This design was run with a modified .lib file in place of the original IHP SG13G2 PDK's. Gate delays, capacitances and power were changed (see the excerpt below), so these are not the results of the original IHP SG13G2. The PDK's .lef, .gds and wire RC files are unchanged.

**src/rtl/spi_slave_frame.sv**
```systemverilog
// Oversampled SPI slave: one {cmd, payload} frame per SS_n assertion, read data shifted out MSB first.
// rx_valid/err pulses land the cycle after the deciding CLK edge; tx side waits on tx_valid with optional timeout.
module spi_slave_frame #(
    parameter int PAY_W      = 8,
    parameter int DATA_W     = 8,
    parameter int TX_TIMEOUT = 16
) (
    input  logic              CLK,
    input  logic              rst,
    input  logic              SS_n,
    input  logic              MOSI,
    input  logic [DATA_W-1:0] tx_data,
    input  logic              tx_valid,
    output logic              MISO,
    output logic [PAY_W+1:0]  rx_data,
    output logic              rx_valid,
    output logic              busy,
    output logic              err_abort,
    output logic              err_seq,
    output logic              err_timeout
);

    localparam int FRAME_W = PAY_W + 2;
    localparam int BC_W    = $clog2(FRAME_W + 1);
    localparam int TO_W    = (TX_TIMEOUT > 0) ? $clog2(TX_TIMEOUT + 1) : 1;
    localparam int TC_W    = $clog2(DATA_W + 1);

    localparam logic [2:0] S_IDLE    = 3'd0;
    localparam logic [2:0] S_RECV    = 3'd1;
    localparam logic [2:0] S_TX_WAIT = 3'd2;
    localparam logic [2:0] S_TX      = 3'd3;
    localparam logic [2:0] S_DONE    = 3'd4;

    localparam logic [1:0] CMD_WR_ADDR = 2'b00;
    localparam logic [1:0] CMD_WR_DATA = 2'b01;
    localparam logic [1:0] CMD_RD_ADDR = 2'b10;
    localparam logic [1:0] CMD_RD_DATA = 2'b11;

    localparam logic [BC_W-1:0] BC_LAST = BC_W'(FRAME_W - 1);
    localparam logic [TO_W-1:0] TO_LAST = TO_W'(TX_TIMEOUT - 1);
    localparam logic [TO_W-1:0] TO_MAX  = '1;
    localparam logic [TC_W-1:0] TC_LAST = TC_W'(DATA_W);

    logic [2:0]         state;
    logic [FRAME_W-2:0] shift_reg;
    logic [BC_W-1:0]    bit_cnt;
    logic [TO_W-1:0]    to_cnt;
    logic [DATA_W-1:0]  tx_sh;
    logic [TC_W-1:0]    tx_cnt;
    logic               rd_pend;
    logic [FRAME_W-1:0] frame_full;
    logic               in_transfer;

    // Frame as it stands including the bit being sampled on this edge.
    assign frame_full  = {shift_reg, MOSI};
    assign in_transfer = (state == S_RECV) || (state == S_TX_WAIT) || (state == S_TX);
    assign busy        = (state != S_IDLE);

    always_ff @(posedge CLK or posedge rst) begin
        if (rst) begin
            state       <= S_IDLE;
            shift_reg   <= '0;
            bit_cnt     <= '0;
            to_cnt      <= '0;
            tx_sh       <= '0;
            tx_cnt      <= '0;
            rd_pend     <= 1'b0;
            MISO        <= 1'b0;
            rx_data     <= '0;
            rx_valid    <= 1'b0;
            err_abort   <= 1'b0;
            err_seq     <= 1'b0;
            err_timeout <= 1'b0;
        end else begin
            rx_valid    <= 1'b0;
            err_abort   <= 1'b0;
            err_seq     <= 1'b0;
            err_timeout <= 1'b0;

            // Deselect mid-transfer beats every other event on the same edge.
            if (SS_n && in_transfer) begin
                state     <= S_IDLE;
                err_abort <= 1'b1;
                MISO      <= 1'b0;
            end else begin
                case (state)
                    S_IDLE: begin
                        if (!SS_n) begin
                            shift_reg <= {{(FRAME_W-2){1'b0}}, MOSI};
                            bit_cnt   <= BC_W'(1);
                            state     <= S_RECV;
                        end
                    end

                    S_RECV: begin
                        if (bit_cnt == BC_LAST) begin
                            rx_data <= frame_full;
                            case (frame_full[FRAME_W-1 -: 2])
                                CMD_WR_ADDR, CMD_WR_DATA: begin
                                    rx_valid <= 1'b1;
                                    state    <= S_DONE;
                                end
                                CMD_RD_ADDR: begin
                                    rx_valid <= 1'b1;
                                    rd_pend  <= 1'b1;
                                    state    <= S_DONE;
                                end
                                CMD_RD_DATA: begin
                                    if (rd_pend) begin
                                        rx_valid <= 1'b1;
                                        to_cnt   <= '0;
                                        state    <= S_TX_WAIT;
                                    end else begin
                                        err_seq <= 1'b1;
                                        state   <= S_DONE;
                                    end
                                end
                                default: state <= S_DONE;
                            endcase
                        end else begin
                            shift_reg <= frame_full[FRAME_W-2:0];
                            bit_cnt   <= bit_cnt + 1'b1;
                        end
                    end

                    S_TX_WAIT: begin
                        if (tx_valid) begin
                            tx_sh  <= tx_data << 1;
                            MISO   <= tx_data[DATA_W-1];
                            tx_cnt <= TC_W'(1);
                            state  <= S_TX;
                        end else if ((TX_TIMEOUT != 0) && (to_cnt == TO_LAST)) begin
                            err_timeout <= 1'b1;
                            rd_pend     <= 1'b0;
                            state       <= S_DONE;
                        end else if (to_cnt != TO_MAX) begin
                            to_cnt <= to_cnt + 1'b1;
                        end
                    end

                    S_TX: begin
                        if (tx_cnt == TC_LAST) begin
                            MISO    <= 1'b0;
                            rd_pend <= 1'b0;
                            state   <= S_DONE;
                        end else begin
                            MISO   <= tx_sh[DATA_W-1];
                            tx_sh  <= tx_sh << 1;
                            tx_cnt <= tx_cnt + 1'b1;
                        end
                    end

                    S_DONE: begin
                        if (SS_n) begin
                            state <= S_IDLE;
                        end
                    end

                    default: state <= S_IDLE;
                endcase
            end
        end
    end

endmodule
```
**config.mk**
```make
export PLATFORM = ihp-sg13g2
export DESIGN_NAME = spi_slave_frame
export DESIGN_NICKNAME = d
export VERILOG_FILES = /design/src/rtl/spi_slave_frame.sv
export SDC_FILE = /design/constraint.sdc
export NUM_CORES = 1
export LEC_CHECK = 0
export BUFFER_PORTS_ARGS = -buffer_cell sg13g2_buf_4
export CELL_PAD_IN_SITES_DETAIL_PLACEMENT = 0
export CELL_PAD_IN_SITES_GLOBAL_PLACEMENT = 2
export CORE_ASPECT_RATIO = 0.5
export CORE_MARGIN = 30
export CORE_UTILIZATION = 40
export CTS_CLUSTER_SIZE = 8
export DETAILED_ROUTE_END_ITERATION = 7
export LIB_FILES = /design/modified/sg13g2_stdcell_typ_1p20V_25C.lib
export PLACE_DENSITY_LB_ADDON = 0.1
export SYNTH_ARGS = -nofsm -noshare
export SYNTH_HDL_FRONTEND = slang
export SYNTH_SLANG_ARGS = --single-unit
export TNS_END_PERCENT = 100
```
**constraint.sdc**
```tcl
create_clock -name CLK -period 2.1 [get_ports CLK]
set_clock_uncertainty 0.1 [all_clocks]
set_input_delay 0.42 -clock CLK [delete_from_list [all_inputs] [get_ports CLK]]
set_output_delay 0.42 -clock CLK [all_outputs]
set_load 0.005 [all_outputs]
```
**ihp-sg13g2_excerpts/config.mk**
```make
# From ihp-sg13g2/config.mk (excerpt)
# A value set with ?= is a default, which the design's own settings replace.
export DONT_USE_CELLS += \
sg13g2_lgcp_1 \
sg13g2_sighold \
sg13g2_slgcp_1 \
sg13g2_dfrbp_2
export CORE_MARGIN ?= 17.5
export PLACE_DENSITY ?= 0.65
export MIN_ROUTING_LAYER    ?= Metal2
export MAX_ROUTING_LAYER    ?= Metal5
```
**ihp-sg13g2_excerpts/tech.lef**
```lef
# From ihp-sg13g2/lef/sg13g2_tech.lef (excerpt)
LAYER Metal2
  TYPE ROUTING ;
  DIRECTION VERTICAL ;
  PITCH 0.48 ;
  WIDTH 0.20 ;
END Metal2
LAYER Metal3
  TYPE ROUTING ;
  DIRECTION HORIZONTAL ;
  PITCH 0.42 ;
  WIDTH 0.20 ;
END Metal3
LAYER Metal4
  TYPE ROUTING ;
  DIRECTION VERTICAL ;
  PITCH 0.48 ;
  WIDTH 0.20 ;
END Metal4
LAYER Metal5
  TYPE ROUTING ;
  DIRECTION HORIZONTAL ;
  PITCH 0.42 ;
  WIDTH 0.20 ;
END Metal5
# From ihp-sg13g2/lef/sg13g2_stdcell.lef (excerpt)
SITE CoreSite
  CLASS CORE ;
  SIZE 0.48 BY 3.78 ;
END CoreSite
```
**ihp-sg13g2_excerpts/setRC.tcl**
```tcl
# From ihp-sg13g2/setRC.tcl (excerpt)
# Resistance in kohm and capacitance in pF, per um of wire. Final timing uses extracted values instead.
set_layer_rc -layer Metal2 -resistance 2.53519E-03 -capacitance 1.69121E-04
set_layer_rc -layer Metal3 -resistance 1.54329E-03 -capacitance 1.82832E-04
set_layer_rc -layer Metal4 -resistance 6.31424E-04 -capacitance 1.66454E-04
set_layer_rc -layer Metal5 -resistance 6.84051E-04 -capacitance 8.57431E-05
set_wire_rc -signal -resistance 2.07259E-03 -capacitance 1.73072E-04
set_wire_rc -clock -resistance 2.48603E-03 -capacitance 1.44812E-04
```
**ihp-sg13g2_excerpts/modified/cells.lib**
```liberty
/* modified .lib: these are not the original PDK's values */
/* Excerpt of the modified library that the flow read. It holds, for a selection of cell families,
   the type with the most instances after synthesis (run 1). Some cells of the worst setup path
   after layout (run 1) are included. Some of that path's arcs have their delay table, with only the
   index points near the path's slews and loads. Where several tables fit an arc's edges, the
   slowest sets its delay; tables that set no delay on this path are left out. Further tables are
   examples, with their first few index points only. Other cells, attributes and tables are omitted.
   */
/* /design/modified/sg13g2_stdcell_typ_1p20V_25C.lib (modified) */
library (sg13g2_stdcell_typ_1p20V_25C) {
  delay_model : table_lookup;
  capacitive_load_unit (1,pf);
  leakage_power_unit : "1pW";
  time_unit : "1ns";
  voltage_unit : "1V";
  input_threshold_pct_fall : 50;
  input_threshold_pct_rise : 50;
  nom_voltage : 1.2;
  output_threshold_pct_fall : 50;
  output_threshold_pct_rise : 50;
  slew_lower_threshold_pct_fall : 20;
  slew_lower_threshold_pct_rise : 20;
  slew_upper_threshold_pct_fall : 80;
  slew_upper_threshold_pct_rise : 80;
  power_lut_template (POWER_7x7ds1) {
    variable_1 : input_transition_time;
    variable_2 : total_output_net_capacitance;
  }
  lu_table_template (TIMING_DELAY_7x7ds1) {
    variable_1 : input_net_transition;
    variable_2 : total_output_net_capacitance;
  }
  power_lut_template (passive_POWER_7x1ds1) {
    variable_1 : input_transition_time;
  }
  cell (sg13g2_a21oi_1) {
    area : 9.072;
    cell_leakage_power : 87.0025;
    pin (Y) {
      direction : "output";
      function : "!((A1*A2)+B1)";
    }
    pin (A1) {
      direction : "input";
      capacitance : 0.00283308;
    }
    pin (A2) {
      direction : "input";
      capacitance : 0.00286652;
    }
    pin (B1) {
      direction : "input";
      capacitance : 0.00270559;
    }
  }
  cell (sg13g2_a22oi_1) {
    area : 10.8486;
    pin (Y) {
      direction : "output";
      function : "!((A1*A2)+(B1*B2))";
      timing () {
        related_pin : "B1";
        timing_sense : negative_unate;
        timing_type : combinational;
        when : "(A1 * !A2)";
        cell_fall (TIMING_DELAY_7x7ds1) {
          index_1 ("0.0186, 0.0966, 0.174");
          index_2 ("0.001, 0.0234");
          values ( \
            "0.0542195, 0.182882", \
            "0.089802, 0.234289", \
            "0.111434, 0.277871" \
          );
        }
      }
    }
    pin (A1) {
      direction : "input";
      capacitance : 0.00291739;
    }
    pin (A2) {
      direction : "input";
      capacitance : 0.00290995;
    }
    pin (B1) {
      direction : "input";
      capacitance : 0.0028556;
    }
    pin (B2) {
      direction : "input";
      capacitance : 0.00283447;
    }
  }
  cell (sg13g2_and2_1) {
    area : 9.072;
    cell_leakage_power : 133.482;
    pin (X) {
      direction : "output";
      function : "(A*B)";
      timing () {
        related_pin : "B";
        timing_sense : positive_unate;
        timing_type : combinational;
        cell_rise (TIMING_DELAY_7x7ds1) {
          index_1 ("0.0966, 0.174");
          index_2 ("0.001, 0.0234, 0.039");
          values ( \
            "0.110942, 0.186841, 0.234415", \
            "0.133917, 0.211122, 0.258758" \
          );
        }
      }
      internal_power () {
        related_pin : "B";
        rise_power (POWER_7x7ds1) {
          index_1 ("0.0186, 0.0966");
          index_2 ("0.001, 0.0234");
          values ( \
            "0.00778735, 0.00818844", \
            "0.00754167, 0.00790071" \
          );
        }
      }
    }
    pin (A) {
      direction : "input";
      capacitance : 0.00312735;
    }
    pin (B) {
      direction : "input";
      capacitance : 0.00311943;
    }
  }
  cell (sg13g2_buf_1) {
    area : 7.2576;
    cell_leakage_power : 59.5712;
    pin (X) {
      direction : "output";
      function : "A";
      timing () {
        related_pin : "A";
        timing_sense : positive_unate;
        timing_type : combinational;
        cell_rise (TIMING_DELAY_7x7ds1) {
          index_1 ("0.0966, 0.174, 0.3294");
          index_2 ("0.039, 0.0648");
          values ( \
            "0.18516, 0.254102", \
            "0.205769, 0.274828", \
            "0.236339, 0.305085" \
          );
        }
      }
    }
    pin (A) {
      direction : "input";
      capacitance : 0.00255763;
    }
  }
  cell (sg13g2_dfrbpq_1) {
    area : 48.9888;
    cell_leakage_power : 306.31;
    pin (Q) {
      direction : "output";
      function : "IQ";
      timing () {
        related_pin : "CLK";
        timing_sense : non_unate;
        timing_type : rising_edge;
        cell_rise (TIMING_DELAY_7x7ds1) {
          index_1 ("0.0186, 0.0966");
          index_2 ("0.0234, 0.039, 0.0648");
          values ( \
            "0.243712, 0.291359, 0.370416", \
            "0.285672, 0.333447, 0.412111" \
          );
        }
      }
    }
    pin (CLK) {
      direction : "input";
      capacitance : 0.00252041;
      internal_power () {
        rise_power (passive_POWER_7x1ds1) {
          index_1 ("0.0186, 0.0966");
          values ( \
            "0.0108259, 0.0104473" \
          );
        }
      }
    }
    pin (D) {
      direction : "input";
      capacitance : 0.00129185;
    }
    pin (RESET_B) {
      direction : "input";
      capacitance : 0.00462886;
    }
    ff (IQ,IQN) {
      clear : "RESET_B'";
      clocked_on : "CLK";
      next_state : "D";
    }
  }
  cell (sg13g2_inv_1) {
    area : 5.4432;
    cell_leakage_power : 40.322;
    pin (Y) {
      direction : "output";
      function : "!(A)";
      timing () {
        related_pin : "A";
        timing_sense : negative_unate;
        timing_type : combinational;
        cell_rise (TIMING_DELAY_7x7ds1) {
          index_1 ("0.0186, 0.0966, 0.174");
          index_2 ("0.001, 0.0234, 0.039");
          values ( \
            "0.0242663, 0.100178, 0.151202", \
            "0.0470034, 0.150307, 0.203364", \
            "0.058362, 0.190015, 0.24926" \
          );
        }
      }
    }
    pin (A) {
      direction : "input";
      capacitance : 0.00266673;
    }
  }
  cell (sg13g2_mux2_1) {
    area : 18.144;
    cell_leakage_power : 167.511;
    pin (X) {
      direction : "output";
      function : "(!S*A0)+(S*A1)";
      timing () {
        related_pin : "S";
        timing_sense : negative_unate;
        timing_type : combinational;
        when : "(A0 * !A1)";
        cell_fall (TIMING_DELAY_7x7ds1) {
          index_1 ("0.174, 0.3294");
          index_2 ("0.001, 0.0234");
          values ( \
            "0.222256, 0.298026", \
            "0.257349, 0.333227" \
          );
        }
      }
      internal_power () {
        related_pin : "S";
        rise_power (POWER_7x7ds1) {
          index_1 ("0.0186, 0.0966, 0.174");
          index_2 ("0.001, 0.0234, 0.039");
          values ( \
            "0.0122536, 0.0127674, 0.0128046", \
            "0.0121303, 0.0126181, 0.0126969", \
            "0.0120882, 0.0124804, 0.0125635" \
          );
        }
      }
    }
    pin (A0) {
      direction : "input";
      capacitance : 0.00305861;
    }
    pin (A1) {
      direction : "input";
      capacitance : 0.00317307;
    }
    pin (S) {
      direction : "input";
      capacitance : 0.00555534;
    }
  }
  cell (sg13g2_nand2_1) {
    area : 7.2576;
    cell_leakage_power : 52.8096;
    pin (Y) {
      direction : "output";
      function : "!(A*B)";
      timing () {
        related_pin : "A";
        timing_sense : negative_unate;
        timing_type : combinational;
        cell_rise (TIMING_DELAY_7x7ds1) {
          index_1 ("0.0186, 0.0966, 0.174");
          index_2 ("0.001, 0.0234");
          values ( \
            "0.0286247, 0.109444", \
            "0.0550691, 0.163186", \
            "0.0682659, 0.205768" \
          );
        }
      }
    }
    pin (A) {
      direction : "input";
      capacitance : 0.00378057;
    }
    pin (B) {
      direction : "input";
      capacitance : 0.00390134;
    }
  }
  cell (sg13g2_nor2_1) {
    area : 7.2576;
    cell_leakage_power : 97.0205;
    pin (Y) {
      direction : "output";
      function : "!(A+B)";
    }
    pin (A) {
      direction : "input";
      capacitance : 0.0040137;
    }
    pin (B) {
      direction : "input";
      capacitance : 0.00385316;
    }
  }
  cell (sg13g2_nor2b_2) {
    area : 12.7008;
    pin (Y) {
      direction : "output";
      function : "!(A+!B_N)";
      timing () {
        related_pin : "B_N";
        timing_sense : positive_unate;
        timing_type : combinational;
        cell_rise (TIMING_DELAY_7x7ds1) {
          index_1 ("0.0966, 0.174");
          index_2 ("0.001, 0.0468");
          values ( \
            "0.116584, 0.252127", \
            "0.14183, 0.278166" \
          );
        }
      }
    }
    pin (A) {
      direction : "input";
      capacitance : 0.00748658;
    }
    pin (B_N) {
      direction : "input";
      capacitance : 0.00353822;
    }
  }
  cell (sg13g2_o21ai_1) {
    area : 9.072;
    cell_leakage_power : 82.316;
    pin (Y) {
      direction : "output";
      function : "!((A1+A2)*B1)";
      timing () {
        related_pin : "A1";
        timing_sense : negative_unate;
        timing_type : combinational;
        cell_rise (TIMING_DELAY_7x7ds1) {
          index_1 ("0.0186, 0.0966");
          index_2 ("0.001, 0.0234, 0.039");
          values ( \
            "0.0922413, 0.308605, 0.456758", \
            "0.131581, 0.353324, 0.501867" \
          );
        }
      }
    }
    pin (A1) {
      direction : "input";
      capacitance : 0.00380985;
    }
    pin (A2) {
      direction : "input";
      capacitance : 0.00377488;
    }
    pin (B1) {
      direction : "input";
      capacitance : 0.00362688;
    }
  }
  cell (sg13g2_or4_1) {
    area : 14.5152;
    cell_leakage_power : 103.01;
    pin (X) {
      direction : "output";
      function : "(A+B+C+D)";
      timing () {
        related_pin : "A";
        timing_sense : positive_unate;
        timing_type : combinational;
        cell_rise (TIMING_DELAY_7x7ds1) {
          index_1 ("0.0186, 0.0966");
          index_2 ("0.001, 0.0234");
          values ( \
            "0.125643, 0.255175", \
            "0.205772, 0.335019" \
          );
        }
      }
    }
    pin (A) {
      direction : "input";
      capacitance : 0.002769;
    }
    pin (B) {
      direction : "input";
      capacitance : 0.00267195;
    }
    pin (C) {
      direction : "input";
      capacitance : 0.0026369;
    }
    pin (D) {
      direction : "input";
      capacitance : 0.00254905;
    }
  }
}
```
Results with the modified .lib:
* Use of the excerpt's cells after synthesis (run 1) *
instances and area
  cell              number  total area (um^2)
  dfrbpq_1          48      2351.5
  mux2_1            33      598.8
  nor2_1            17      123.4
  and2_1            15      136.1
  o21ai_1           15      136.1
  nand2_1           15      108.9
  inv_1             12      65.3
  a21oi_1           9       81.6
  a22oi_1           4       43.4
  buf_1             3       21.8
  or4_1             2       29.0
  nor2b_2           2       25.4
  other types (17)  52      571.5
  all cells         227     4292.7

* Slew, load and delay along the final worst setup path (run 1) *
Extracted parasitics: loads include the wires, and delays are computed at the effective capacitance, not at the whole load.

launch
  path kind = reg2reg
  launch clock arrival = 0.1711 ns

arc by arc
  cell      arc       transitions   input wire delay (ns)  input slew (ns)  output load (pF)  cell delay (ns)
  dfrbpq_1  CLK to Q  rise to rise  0.0000                 0.0295           0.0369            0.2906
  nor2b_2   B_N to Y  rise to rise  0.0002                 0.1701           0.0268            0.2173
  and2_1    B to X    rise to rise  0.0002                 0.1401           0.0255            0.2068
  a22oi_1   B1 to Y   rise to fall  0.0002                 0.1230           0.0184            0.2151
  nor2_2    B to Y    fall to rise  0.0002                 0.2125           0.0146            0.1304
  buf_1     A to X    rise to rise  0.0001                 0.1073           0.0546            0.2293
  mux2_1    S to X    rise to fall  0.0006                 0.2177           0.0044            0.2438

at the end point
  data arrival time = 1.7060 ns
  required time = 2.0350 ns
  path slack = 0.3290 ns

Results with the modified .lib:
==> results of run 1 <==
[Yosys cell counts, types with 2 or more instances]
master / n / area (um^2)
a21o_1: 5 / 63.5
a21oi_1: 9 / 81.6
a21oi_2: 2 / 29.0
a22oi_1: 4 / 43.4
and2_1: 15 / 136
buf_1: 3 / 21.8
buf_2: 2 / 18.1
dfrbpq_1: 48 / 2350
inv_1: 12 / 65.3
mux2_1: 33 / 599
nand2_1: 15 / 109
nand2b_1: 2 / 18.1
nand3_1: 12 / 109
nand3b_1: 5 / 63.5
nor2_1: 17 / 123
nor2b_1: 6 / 54.4
nor2b_2: 2 / 25.4
nor3_1: 5 / 45.4
nor4_1: 3 / 32.7
o21ai_1: 15 / 136
or2_1: 2 / 18.1
or3_1: 2 / 25.4
or4_1: 2 / 29.0
[power by group through the flow]
stage	Sequential (uW)	Clock, uW	Combinational, uW
4_1_cts	1480	729	607
3_3_place_gp	1480	0	601
2_1_floorplan	1460	0	413
3_5_place_dp	1490	0	604
6_report	1470	708	599
5_1_grt	1490	755	647
[kinds of logic after synthesis]
kind of cell,after synthesis,share of synthesized area [%]
AO/OA/AOI/OAI,36,8.58
buffers and inverters,17,2.45
flip-flops,48,54.8
multiplexers,34,14.4
AND/OR/NAND/NOR,92,19.8
[layout make-up]
cell class                      count  area, um^2
Timing Repair Buffer               48         553
Sequential cell                    48        2350
Clock buffer                        9         212
Fill cell                         604        5460
Inverter                           12        65.3
Multi-Input combinational cell    162        1840
[per-layer routing]
metal	share of wire (%)	vias up	global-route usage [%]
Metal3	44	14	5.99
Metal2	55	753	9.36
Metal4	0.90	0	0
Metal1	-	936	-
Metal5	0	-	0
[worst min-delay path by stage]
stage                     cells after the start      start  slack, ns        end
after CTS                                     2  to_cnt[4]       0.22  to_cnt[4]
after global routing                          2  to_cnt[4]       0.22  to_cnt[4]
after detailed placement                      2  to_cnt[4]       0.21  to_cnt[4]
after floorplan                               2  to_cnt[4]       0.19  to_cnt[4]
after global placement                        2  to_cnt[4]       0.20  to_cnt[4]
final                                         2  to_cnt[4]       0.21  to_cnt[4]
[through the flow]
stage	total power, uW	instance area [um^2]	hold slack [ns]
2_1_floorplan	1880	4290	0.187
3_3_place_gp	2080	4810	0.203
3_5_place_dp	2090	4810	0.206
4_1_cts	2810	5020	0.216
5_1_grt	2890	5020	0.223
6_report	2780	5020	0.210
[worst max-delay path, delay by kind of cell (launching register included)]
family | cells | cell delay [ns]
compound gates | 1 | 0.22
simple gates | 3 | 0.56
flops | 1 | 0.29
mux | 1 | 0.24
buf+inv | 1 | 0.23
==> impl_results.md, run 1 <==
- Final cycle utilization of the critical path: 84.3%
- DP HPWL: 5.85 mm
- Worst Max-Slew Pin Slew: 0.366 ns
- Max reg flops: 10
- Power per Cell Area: 554 nW/um^2
- Final count of pins violating max slew: 0
- Die height: 133 um
- WS Path Type: register to register
- Most frequent cells in the layout: dfrbpq_1 (48), mux2_1 (33), buf_4 (28)
- GRT Resource Usage Total: 3.75%
- Switching pwr: 571 uW
- CP Cell Sequence: nor2b_2 -> and2_1 -> a22oi_1 -> nor2_2 -> buf_1 -> mux2_1
- Worst reg-to-reg path cell count: 6
- FMAX: 0.565 GHz
- Metal3 Wirelength: 3.29 mm
- Placeable Area: 10,500 um^2
- Routed Antenna Nets: 0
- Max-slew headroom: 85.4%
- Pin count of the biggest net entering global routing: 9
- Post-Syn Area per Cell: 18.9 um^2
- R2r startpoint: state[0]
- CTS tree: built
- Share of cells above drive strength 1: 16.5%
- Status: finished clean
- CP endpoint: shift_reg[7]
- CTS HTree Levels: 3
- Num Clock Sinks: 48
- Initial DRC Count: 60
- Syn nets: 240
- Nets: 294
- Cts hold-fix bufs: 0
- Gate Count Post-Synth: 227
- Crit path DAT: 1.71 ns
- Sequential Power Share: 53.0%
- Vias in the first global route: 1,799
- Initial Util: 41.0%
- Full die area: 27,500 um^2
- Layout Utilization: 47.9%
- Worst Hold Class: register to register
- Initial antenna violation count: 0
- Final GP Congestion: 0.466
- Ys Warns: 1
- Total negative slack: 0 ns
- Post-Route WL: 7.53 mm
- Startpoint Class: register
- Row count: 19
- DR vias/cell: 6.10
- Top_reg_cell synth: dfrbpq_1
- RSZ-0062 raised after global routing: no
- Final worst-path setup slack: 0.329 ns
- Post-synthesis register bit count: 48
- Power share of the clock group: 25.4%
- # DRC: 0
- Clock latency on the worst-skew pair: 0.17 ns
- Non-Filler Instances: 279
- Maxcap violations: 0
- Reg2reg end: shift_reg[7]
- Minimum clock period after layout: 1.77 ns
- Setup violators final: 0
- Clk root buf: buf_8
- First-pass GRT wire length: 11.7 mm
- Wire length on Metal4: 68 um
- Crit-path max cell delay: 0.29 ns
- Area grow syn2layout: 16.9%
- Max-fanout violation count: 0
- Post-CTS setup buffers: 0
- Leak: 0.248 uW
- Final-report hold violation count: 0
- Cts bufs inserted: 9
- Gr ovfl total: 0
- Post-DR wirelength/cell: 27.0 um
- Post-CTS Resized: 0
- Port buffer count: 28
- Combinational power share: 21.5%
- # placed instances: 270
- Cell area after synthesis: 4290 um^2
- Pre-CTS setup slack: 0.264 ns
- Clk buf depth: 2
- Required time of the critical path: 2.03 ns
- Ant diodes: 0
- Cell variety after synth: 29
- Top-level port count: 29
- Routed length on Metal2: 4.18 mm
- TritonRoute pass-1 iters: 4
- Critical path's slowest cell: dfrbpq_1
- Seq/Total Area, Yosys: 54.8%
- Peak supply drop: 0.00799 V
- Worst setup EP type: register
- Sw frac: 20.5%
- P_int: 2210 uW
- CTS clk-pin slew, worst paths: 0.03 ns
- Setup crit start: state[0]
- R2R Setup Slk: 0.33 ns
- Vias: 1,703
- Commonest non-fill, non-tap cell in the layout: dfrbpq_1
- Die W: 207 um
- Crit Path Max Fanout: 8
- Taps Inserted: 0
Power figures use the tool's default switching activity.
==> inputs of run 2 (changes only) <==
- ABC_AREA: unset -> 1
- CORE_UTILIZATION: 40 -> 37
- clock period: 2.1 -> 1.8 ns (I/O delays scaled with it)
Results with the modified .lib:
==> run 2 against run 1 <==
  * Die area grew 6.4%
  * Sequential power grew 31%
  * Highest routed layer unchanged
  * Critical path type unchanged
  * Largest power group unchanged
  * Largest cell class unchanged
  * Design area grew 2.4%
  * Critical endpoint is now tx_sh[6]
==> impl_results.md, run 2 <==
- RSZ-0062 raised after global routing: no (unchanged)
- Most frequent cells in the layout: nor2_1 (51), dfrbpq_1 (48), inv_1 (46) (was dfrbpq_1 (48), mux2_1 (33), buf_4 (28))
- Cts bufs inserted: 9 (unchanged)
- Worst Max-Slew Pin Slew: 0.356 ns (was 0.366 ns)
- CTS tree: built (unchanged)
- Non-Filler Instances: 360 (was 279)
- Maxcap violations: 0 (unchanged)
- Ys Warns: 1 (unchanged)
- Share of cells above drive strength 1: 15.0% (was 16.5%)
- Commonest non-fill, non-tap cell in the layout: nor2_1 (was dfrbpq_1)
- Initial antenna violation count: 0 (unchanged)
- Layout Utilization: 44.3% (was 47.9%)
- CTS clk-pin slew, worst paths: 0.03 ns (about the same)
- Taps Inserted: 0 (unchanged)
- Required time of the critical path: 1.72 ns (was 2.03 ns)
- Worst Hold Class: register to register (unchanged)
- Cell variety after synth: 24 (was 29)
- Cell area after synthesis: 4380 um^2 (was 4290 um^2)
- Num Clock Sinks: 48 (unchanged)
- Seq/Total Area, Yosys: 53.7% (was 54.8%)
- Area grow syn2layout: 17.4% (was 16.9%)
- Initial DRC Count: 60 (unchanged)
- Area contributors post-synth: dfrbpq_1 (54%), nor2_1 (8.5%), nand2_1 (7.5%) (was dfrbpq_1 (55%), mux2_1 (14%), and2_1 (3.2%))
- Initial Util: 37.7% (was 41.0%)
- Pin count of the biggest net entering global routing: 9 (unchanged)
- Yosys top cell area share: 53.7% (was 54.8%)
- Final cycle utilization of the critical path: 89.6% (was 84.3%)
- Syn nets: 314 (was 240)
- # placed instances: 351 (was 270)
- Post-Route WL: 7.70 mm (was 7.53 mm)
- Total negative slack: 0 ns (unchanged)
- Final worst-path setup slack: 0.187 ns (was 0.329 ns)
- Final-report hold violation count: 0 (unchanged)
- Pre-CTS setup slack: 0.121 ns (was 0.264 ns)
- DP HPWL: 6.06 mm (was 5.85 mm)
- Power per Cell Area: 742 nW/um^2 (was 554 nW/um^2)
- GRT Resource Usage Total: 3.72% (was 3.75%)
- Post-CTS Resized: 0 (unchanged)
- # DRC: 0 (unchanged)
- FMAX: 0.620 GHz (was 0.565 GHz)
- Die W: 214 um (was 207 um)
- Worst setup EP type: register (unchanged)
- Ant diodes: 0 (unchanged)
- Hold slack: 0.228 ns (was 0.210 ns)
- Status: finished clean (unchanged)
- Port buffer count: 28 (unchanged)
- Leak: 0.285 uW (was 0.248 uW)
- Setup violators final: 0 (unchanged)
- Crit path DAT: 1.53 ns (was 1.71 ns)
- TritonRoute pass-1 iters: 4 (unchanged)
- Die height: 137 um (was 133 um)
- Routed Antenna Nets: 0 (unchanged)
- Cts hold-fix bufs: 0 (unchanged)
- Clk buf depth: 2 (unchanged)
- Gr ovfl total: 0 (unchanged)
- Crit Path Max Fanout: 8 (unchanged)
- Peak supply drop: 0.00613 V (was 0.00799 V)
- Full die area: 29,300 um^2 (was 27,500 um^2)
- Minimum clock period after layout: 1.61 ns (was 1.77 ns)
- Max reg flops: 10 (unchanged)
- Placeable Area: 11,600 um^2 (was 10,500 um^2)
- First-pass GRT wire length: 12.5 mm (was 11.7 mm)
- Final GP Congestion: 0.488 (was 0.466)
- WS Path Type: register to register (unchanged)
- Filler instances: 734 (was 604)
- Post-Syn Area per Cell: 14.6 um^2 (was 18.9 um^2)
- Final count of pins violating max slew: 0 (unchanged)
- DR vias/cell: 5.43 (was 6.10)
- Clock latency on the worst-skew pair: 0.17 ns (about the same)
- R2R Setup Slk: 0.19 ns (was 0.33 ns)
- Top-level port count: 29 (unchanged)
- Nets: 375 (was 294)
- Top_reg_cell synth: dfrbpq_1 (unchanged)
- Synth top cells by count: nor2_1 (51), dfrbpq_1 (48), inv_1 (46), nand2_1 (45), o21ai_1 (27) (was dfrbpq_1 (48), mux2_1 (33), nor2_1 (17))
- Max-fanout violation count: 0 (unchanged)
- Gate Count Post-Synth: 301 (was 227)
- Synth area leader: dfrbpq_1 (unchanged)
- Vias in the first global route: 2,095 (was 1,799)
- Clk root buf: buf_8 (unchanged)
- Post-CTS setup buffers: 0 (unchanged)
- Vias: 1,955 (was 1,703)
- Max-slew headroom: 85.8% (was 85.4%)
- Most common cell in the netlist: nor2_1 (was dfrbpq_1)
- CTS HTree Levels: 3 (unchanged)
- Row count: 20 (was 19)
- Startpoint Class: register (unchanged)
- Post-DR wirelength/cell: 21.4 um (was 27.0 um)
- Post-synthesis register bit count: 48 (unchanged)
## run 2: cell count changes in the layout (fill, tap and decap cells not counted), moves of 15 or more
cell     change
a21oi_1     +16
and2_1      -15
inv_1       +34
mux2_1      -32
nand2_1     +30
nor2_1      +34
## run 2: worst paths after layout
| path | endpoint | start | depth (start not counted) |
|---|---|---|---|
| max in group asynchronous | to_cnt[1] | rst | 4 |
| min in group asynchronous | tx_sh[3] | rst | 2 |
| worst min register to register | err_seq | rd_pend | 1 |
| worst min-delay path | err_seq | rd_pend | 1 |
| worst max register to register | tx_sh[6] | state[2] | 9 |
| worst max-delay path | tx_sh[6] | state[2] | 9 |
## run 2: final cells by class
cell class,count,area [um^2],share of cell area [%]
repair buffers,60,666,13.0
multi-input cells,195,1650,32.0
clock buffers,9,212,4.13
inverters,48,265,5.15
flip-flops and latches,48,2350,45.7
## run 2: worst max-delay path, stage by stage, from the launching register on
cell and delay [ns]:
dfrbpq_1 0.27, buf_1 0.15, nor2_2 0.12, nor2b_2 0.22, inv_2 0.08, nand3_1 0.08, buf_4 0.12, buf_1 0.14
nand2_1 0.11, o21ai_1 0.07
## run 2: report_power, final
group	internal [uW]	total, uW	switching, uW
logic	475	1060	586
registers	1800	1930	126
clock network	569	826	257
total	2840	3810	969
## run 2: metrics by stage
| step | total power (uW) | area [um^2] |
|---|---|---|
| global route | 4030 | 5140 |
| global placement | 3000 | 4930 |
| floorplan | 2720 | 4380 |
| finish | 3810 | 5140 |
| CTS | 3860 | 5140 |
| detailed placement | 3010 | 4930 |
## run 2: cell families after synthesis
logic type | synth area share (%)
AOI/OAI and AO/OA | 11.0
xor gates and xnor gates | 0.663
buffers and inverters | 8.74
DFF | 53.7
muxes | 0.414
and+or+nand+nor | 25.5
## run 2: routing by layer
layer / vias to the layer above / global-route usage, % / wire [um]
Metal1: 1103 / - / -
Metal2: 840 / 8.42 / 3940
Metal3: 12 / 6.62 / 3660
Metal4: 0 / 0 / 102
Metal5: - / 0 / 0
==> inputs of run 3 (changes only) <==
- CORE_ASPECT_RATIO: 0.5 -> unset
Results with the modified .lib:
==> run 3 against run 2 <==
  * Cell count grew 0.28%
  * Register-to-register slack hardly changed
  * Critical path depth shrank 2
  * Clock power shrank 39%
  * Sequential share of layout area increased by 0.57 points
  * Global-route usage barely moved
  * Total power down 8.4%
  * Wire length is 4.7% lower
  * Combinational power is essentially flat
  * Die area fell by 2.7%
  * Via count increased by 0.10%
  * Largest power group unchanged
  * Highest routed layer unchanged
==> impl_results.md, run 3 (synthesis gave the netlist of run 2 again) <==
- Cts bufs inserted: 9 (unchanged)
- R2r startpoint: state[2] (unchanged)
- Clock latency on the worst-skew pair: 0.22 ns (was 0.17 ns)
- Max reg flops: 10 (unchanged)
- Final-report hold violation count: 0 (unchanged)
- HP Start: rd_pend (unchanged)
- CTS tree: built (unchanged)
- TritonRoute pass-1 iters: 4 (unchanged)
- DR vias/cell: 5.42 (was 5.43)
- Gr ovfl total: 0 (unchanged)
- Crit path DAT: 1.60 ns (was 1.53 ns)
- Startpoint Class: register (unchanged)
- Final GP Congestion: 0.480 (was 0.488)
- Nets: 376 (was 375)
- Power per Cell Area: 688 nW/um^2 (was 742 nW/um^2)
- Vias in the first global route: 2,089 (was 2,095)
- Placeable Area: 11,500 um^2 (was 11,600 um^2)
- Post-Route WL: 7.34 mm (was 7.70 mm)
- Design Area, Final: 5080 um^2 (was 5140 um^2)
- Full die area: 28,500 um^2 (was 29,300 um^2)
- Most frequent cells in the layout: nor2_1 (51), dfrbpq_1 (48), inv_1 (46) (unchanged)
- Switching pwr: 928 uW (was 969 uW)
- Minimum clock period after layout: 1.61 ns (about the same)
- Area grow syn2layout: 15.9% (was 17.4%)
- Total negative slack: 0 ns (unchanged)
- # DRC: 0 (unchanged)
- CTS clk-pin slew, worst paths: 0.04 ns (was 0.03 ns)
- Setup violators final: 0 (unchanged)
- Row count: 28 (was 20)
- Share of cells above drive strength 1: 15.8% (was 15.0%)
- CTS HTree Levels: 3 (unchanged)
- Initial Util: 38.1% (was 37.7%)
- RSZ-0062 raised after global routing: no (unchanged)
- Worst Max-Slew Pin Slew: 0.320 ns (was 0.356 ns)
- Initial DRC Count: 33 (was 60)
- Hold Path Stages: 1 (unchanged)
- Power share of the clock group: 14.4% (was 21.7%)
- Final cycle utilization of the critical path: 89.3% (was 89.6%)
- Sw frac: 26.6% (was 25.4%)
- P_int: 2560 uW (was 2840 uW)
- CP endpoint: tx_cnt[2] (was tx_sh[6])
- Clk root buf: buf_4 (was buf_8)
- Peak supply drop: 0.00439 V (was 0.00613 V)
- Worst Hold Class: register to register (unchanged)
- Clk buf depth: 2 (unchanged)
- Post-DR wirelength/cell: 20.3 um (was 21.4 um)
- Max-fanout violation count: 0 (unchanged)
- Max-slew headroom: 87.2% (was 85.8%)
- Initial antenna violation count: 0 (unchanged)
- Sequential Power Share: 55.1% (was 50.5%)
- Status: finished clean (unchanged)
- Maxcap violations: 0 (unchanged)
- Die W: 169 um (was 214 um)
- Final count of pins violating max slew: 0 (unchanged)
- Combinational power share: 30.5% (was 27.8%)
- Taps Inserted: 0 (unchanged)
- Crit Path Max Fanout: 8 (unchanged)
- Port buffer count: 28 (unchanged)
- WS Path Type: register to register (unchanged)
- Ant diodes: 0 (unchanged)
- Total power: 3490 uW (was 3810 uW)
- Worst setup EP type: register (unchanged)
- Worst reg-to-reg path cell count: 7 (was 9)
- Top-level port count: 29 (unchanged)
- Required time of the critical path: 1.79 ns (was 1.72 ns)
- Setup crit start: state[2] (unchanged)
- R2R Setup Slk: 0.19 ns (about the same)
- Die height: 169 um (was 137 um)
- # placed instances: 350 (was 351)
- Placed inst area: 4930 um^2 (about the same)
- GRT Resource Usage Total: 3.71% (was 3.72%)
- Vias: 1,957 (was 1,955)
- FMAX: 0.622 GHz (was 0.620 GHz)
- First-pass GRT wire length: 12.2 mm (was 12.5 mm)
- Commonest non-fill, non-tap cell in the layout: nor2_1 (unchanged)
- Pin count of the biggest net entering global routing: 9 (unchanged)
- Leak: 0.284 uW (was 0.285 uW)
- Routed Antenna Nets: 0 (unchanged)
- Non-Filler Instances: 361 (was 360)
- Reg2reg end: tx_cnt[2] (was tx_sh[6])
- DP HPWL: 5.71 mm (was 6.06 mm)
- Num Clock Sinks: 48 (unchanged)
run 3: repair_timing:
action | 4_1_cts | 5_1_grt
setup buffers | 0 | 2
resized for setup | 0 | 0
endpoints found under the setup margin | 0 | 4
hold buffers | 0 | 0
hold endpoints to repair | 0 | 0
run 3: power groups by stage:
| stage | clock network, uW | registers [uW] | logic [uW] |
|---|---|---|---|
| detailed placement | 0 | 1950 | 1070 |
| global route | 563 | 1950 | 1180 |
| finish | 503 | 1920 | 1070 |
| global placement | 0 | 1950 | 1070 |
| floorplan | 0 | 1910 | 815 |
| CTS | 525 | 1930 | 1070 |
run 3: final cells by class:
cell class | instances | area (um^2)
multi-input combinational | 195 | 1650
clock buffer | 9 | 131
timing repair buffer | 61 | 684
inverter | 48 | 265
sequential | 48 | 2350
fill | 718 | 6400
run 3: metrics by stage:
stage	hold WS, ns	setup slack [ns]	utilization (%)
2_1_floorplan	0.183	0.191	-
3_3_place_gp	0.203	0.163	43.0
3_5_place_dp	0.198	0.130	43.0
4_1_cts	0.213	0.123	44.1
5_1_grt	0.226	0.0148	44.2
6_report	0.208	0.192	44.2
run 3: worst min path at each step:
stage	end	slack (ns)
floorplan	err_seq	0.18
finish	err_seq	0.21
CTS	err_seq	0.21
global placement	err_seq	0.20
detailed placement	err_seq	0.20
global route	err_seq	0.23
run 3: metal layers:
metal	up-vias	track usage [%]	routed length (um)
Metal4	0	0	16
Metal5	-	0	0
Metal2	858	8.28	3710
Metal1	1097	-	-
Metal3	2	6.71	3610
run 3: critical path, cell delays in order (launching register included):
cell      delay [ns]
dfrbpq_1        0.31
nor2_2          0.13
nand3_1         0.29
nand2_2         0.10
nand3_1         0.23
buf_4           0.16
nand2b_1        0.11
nand2_1         0.05
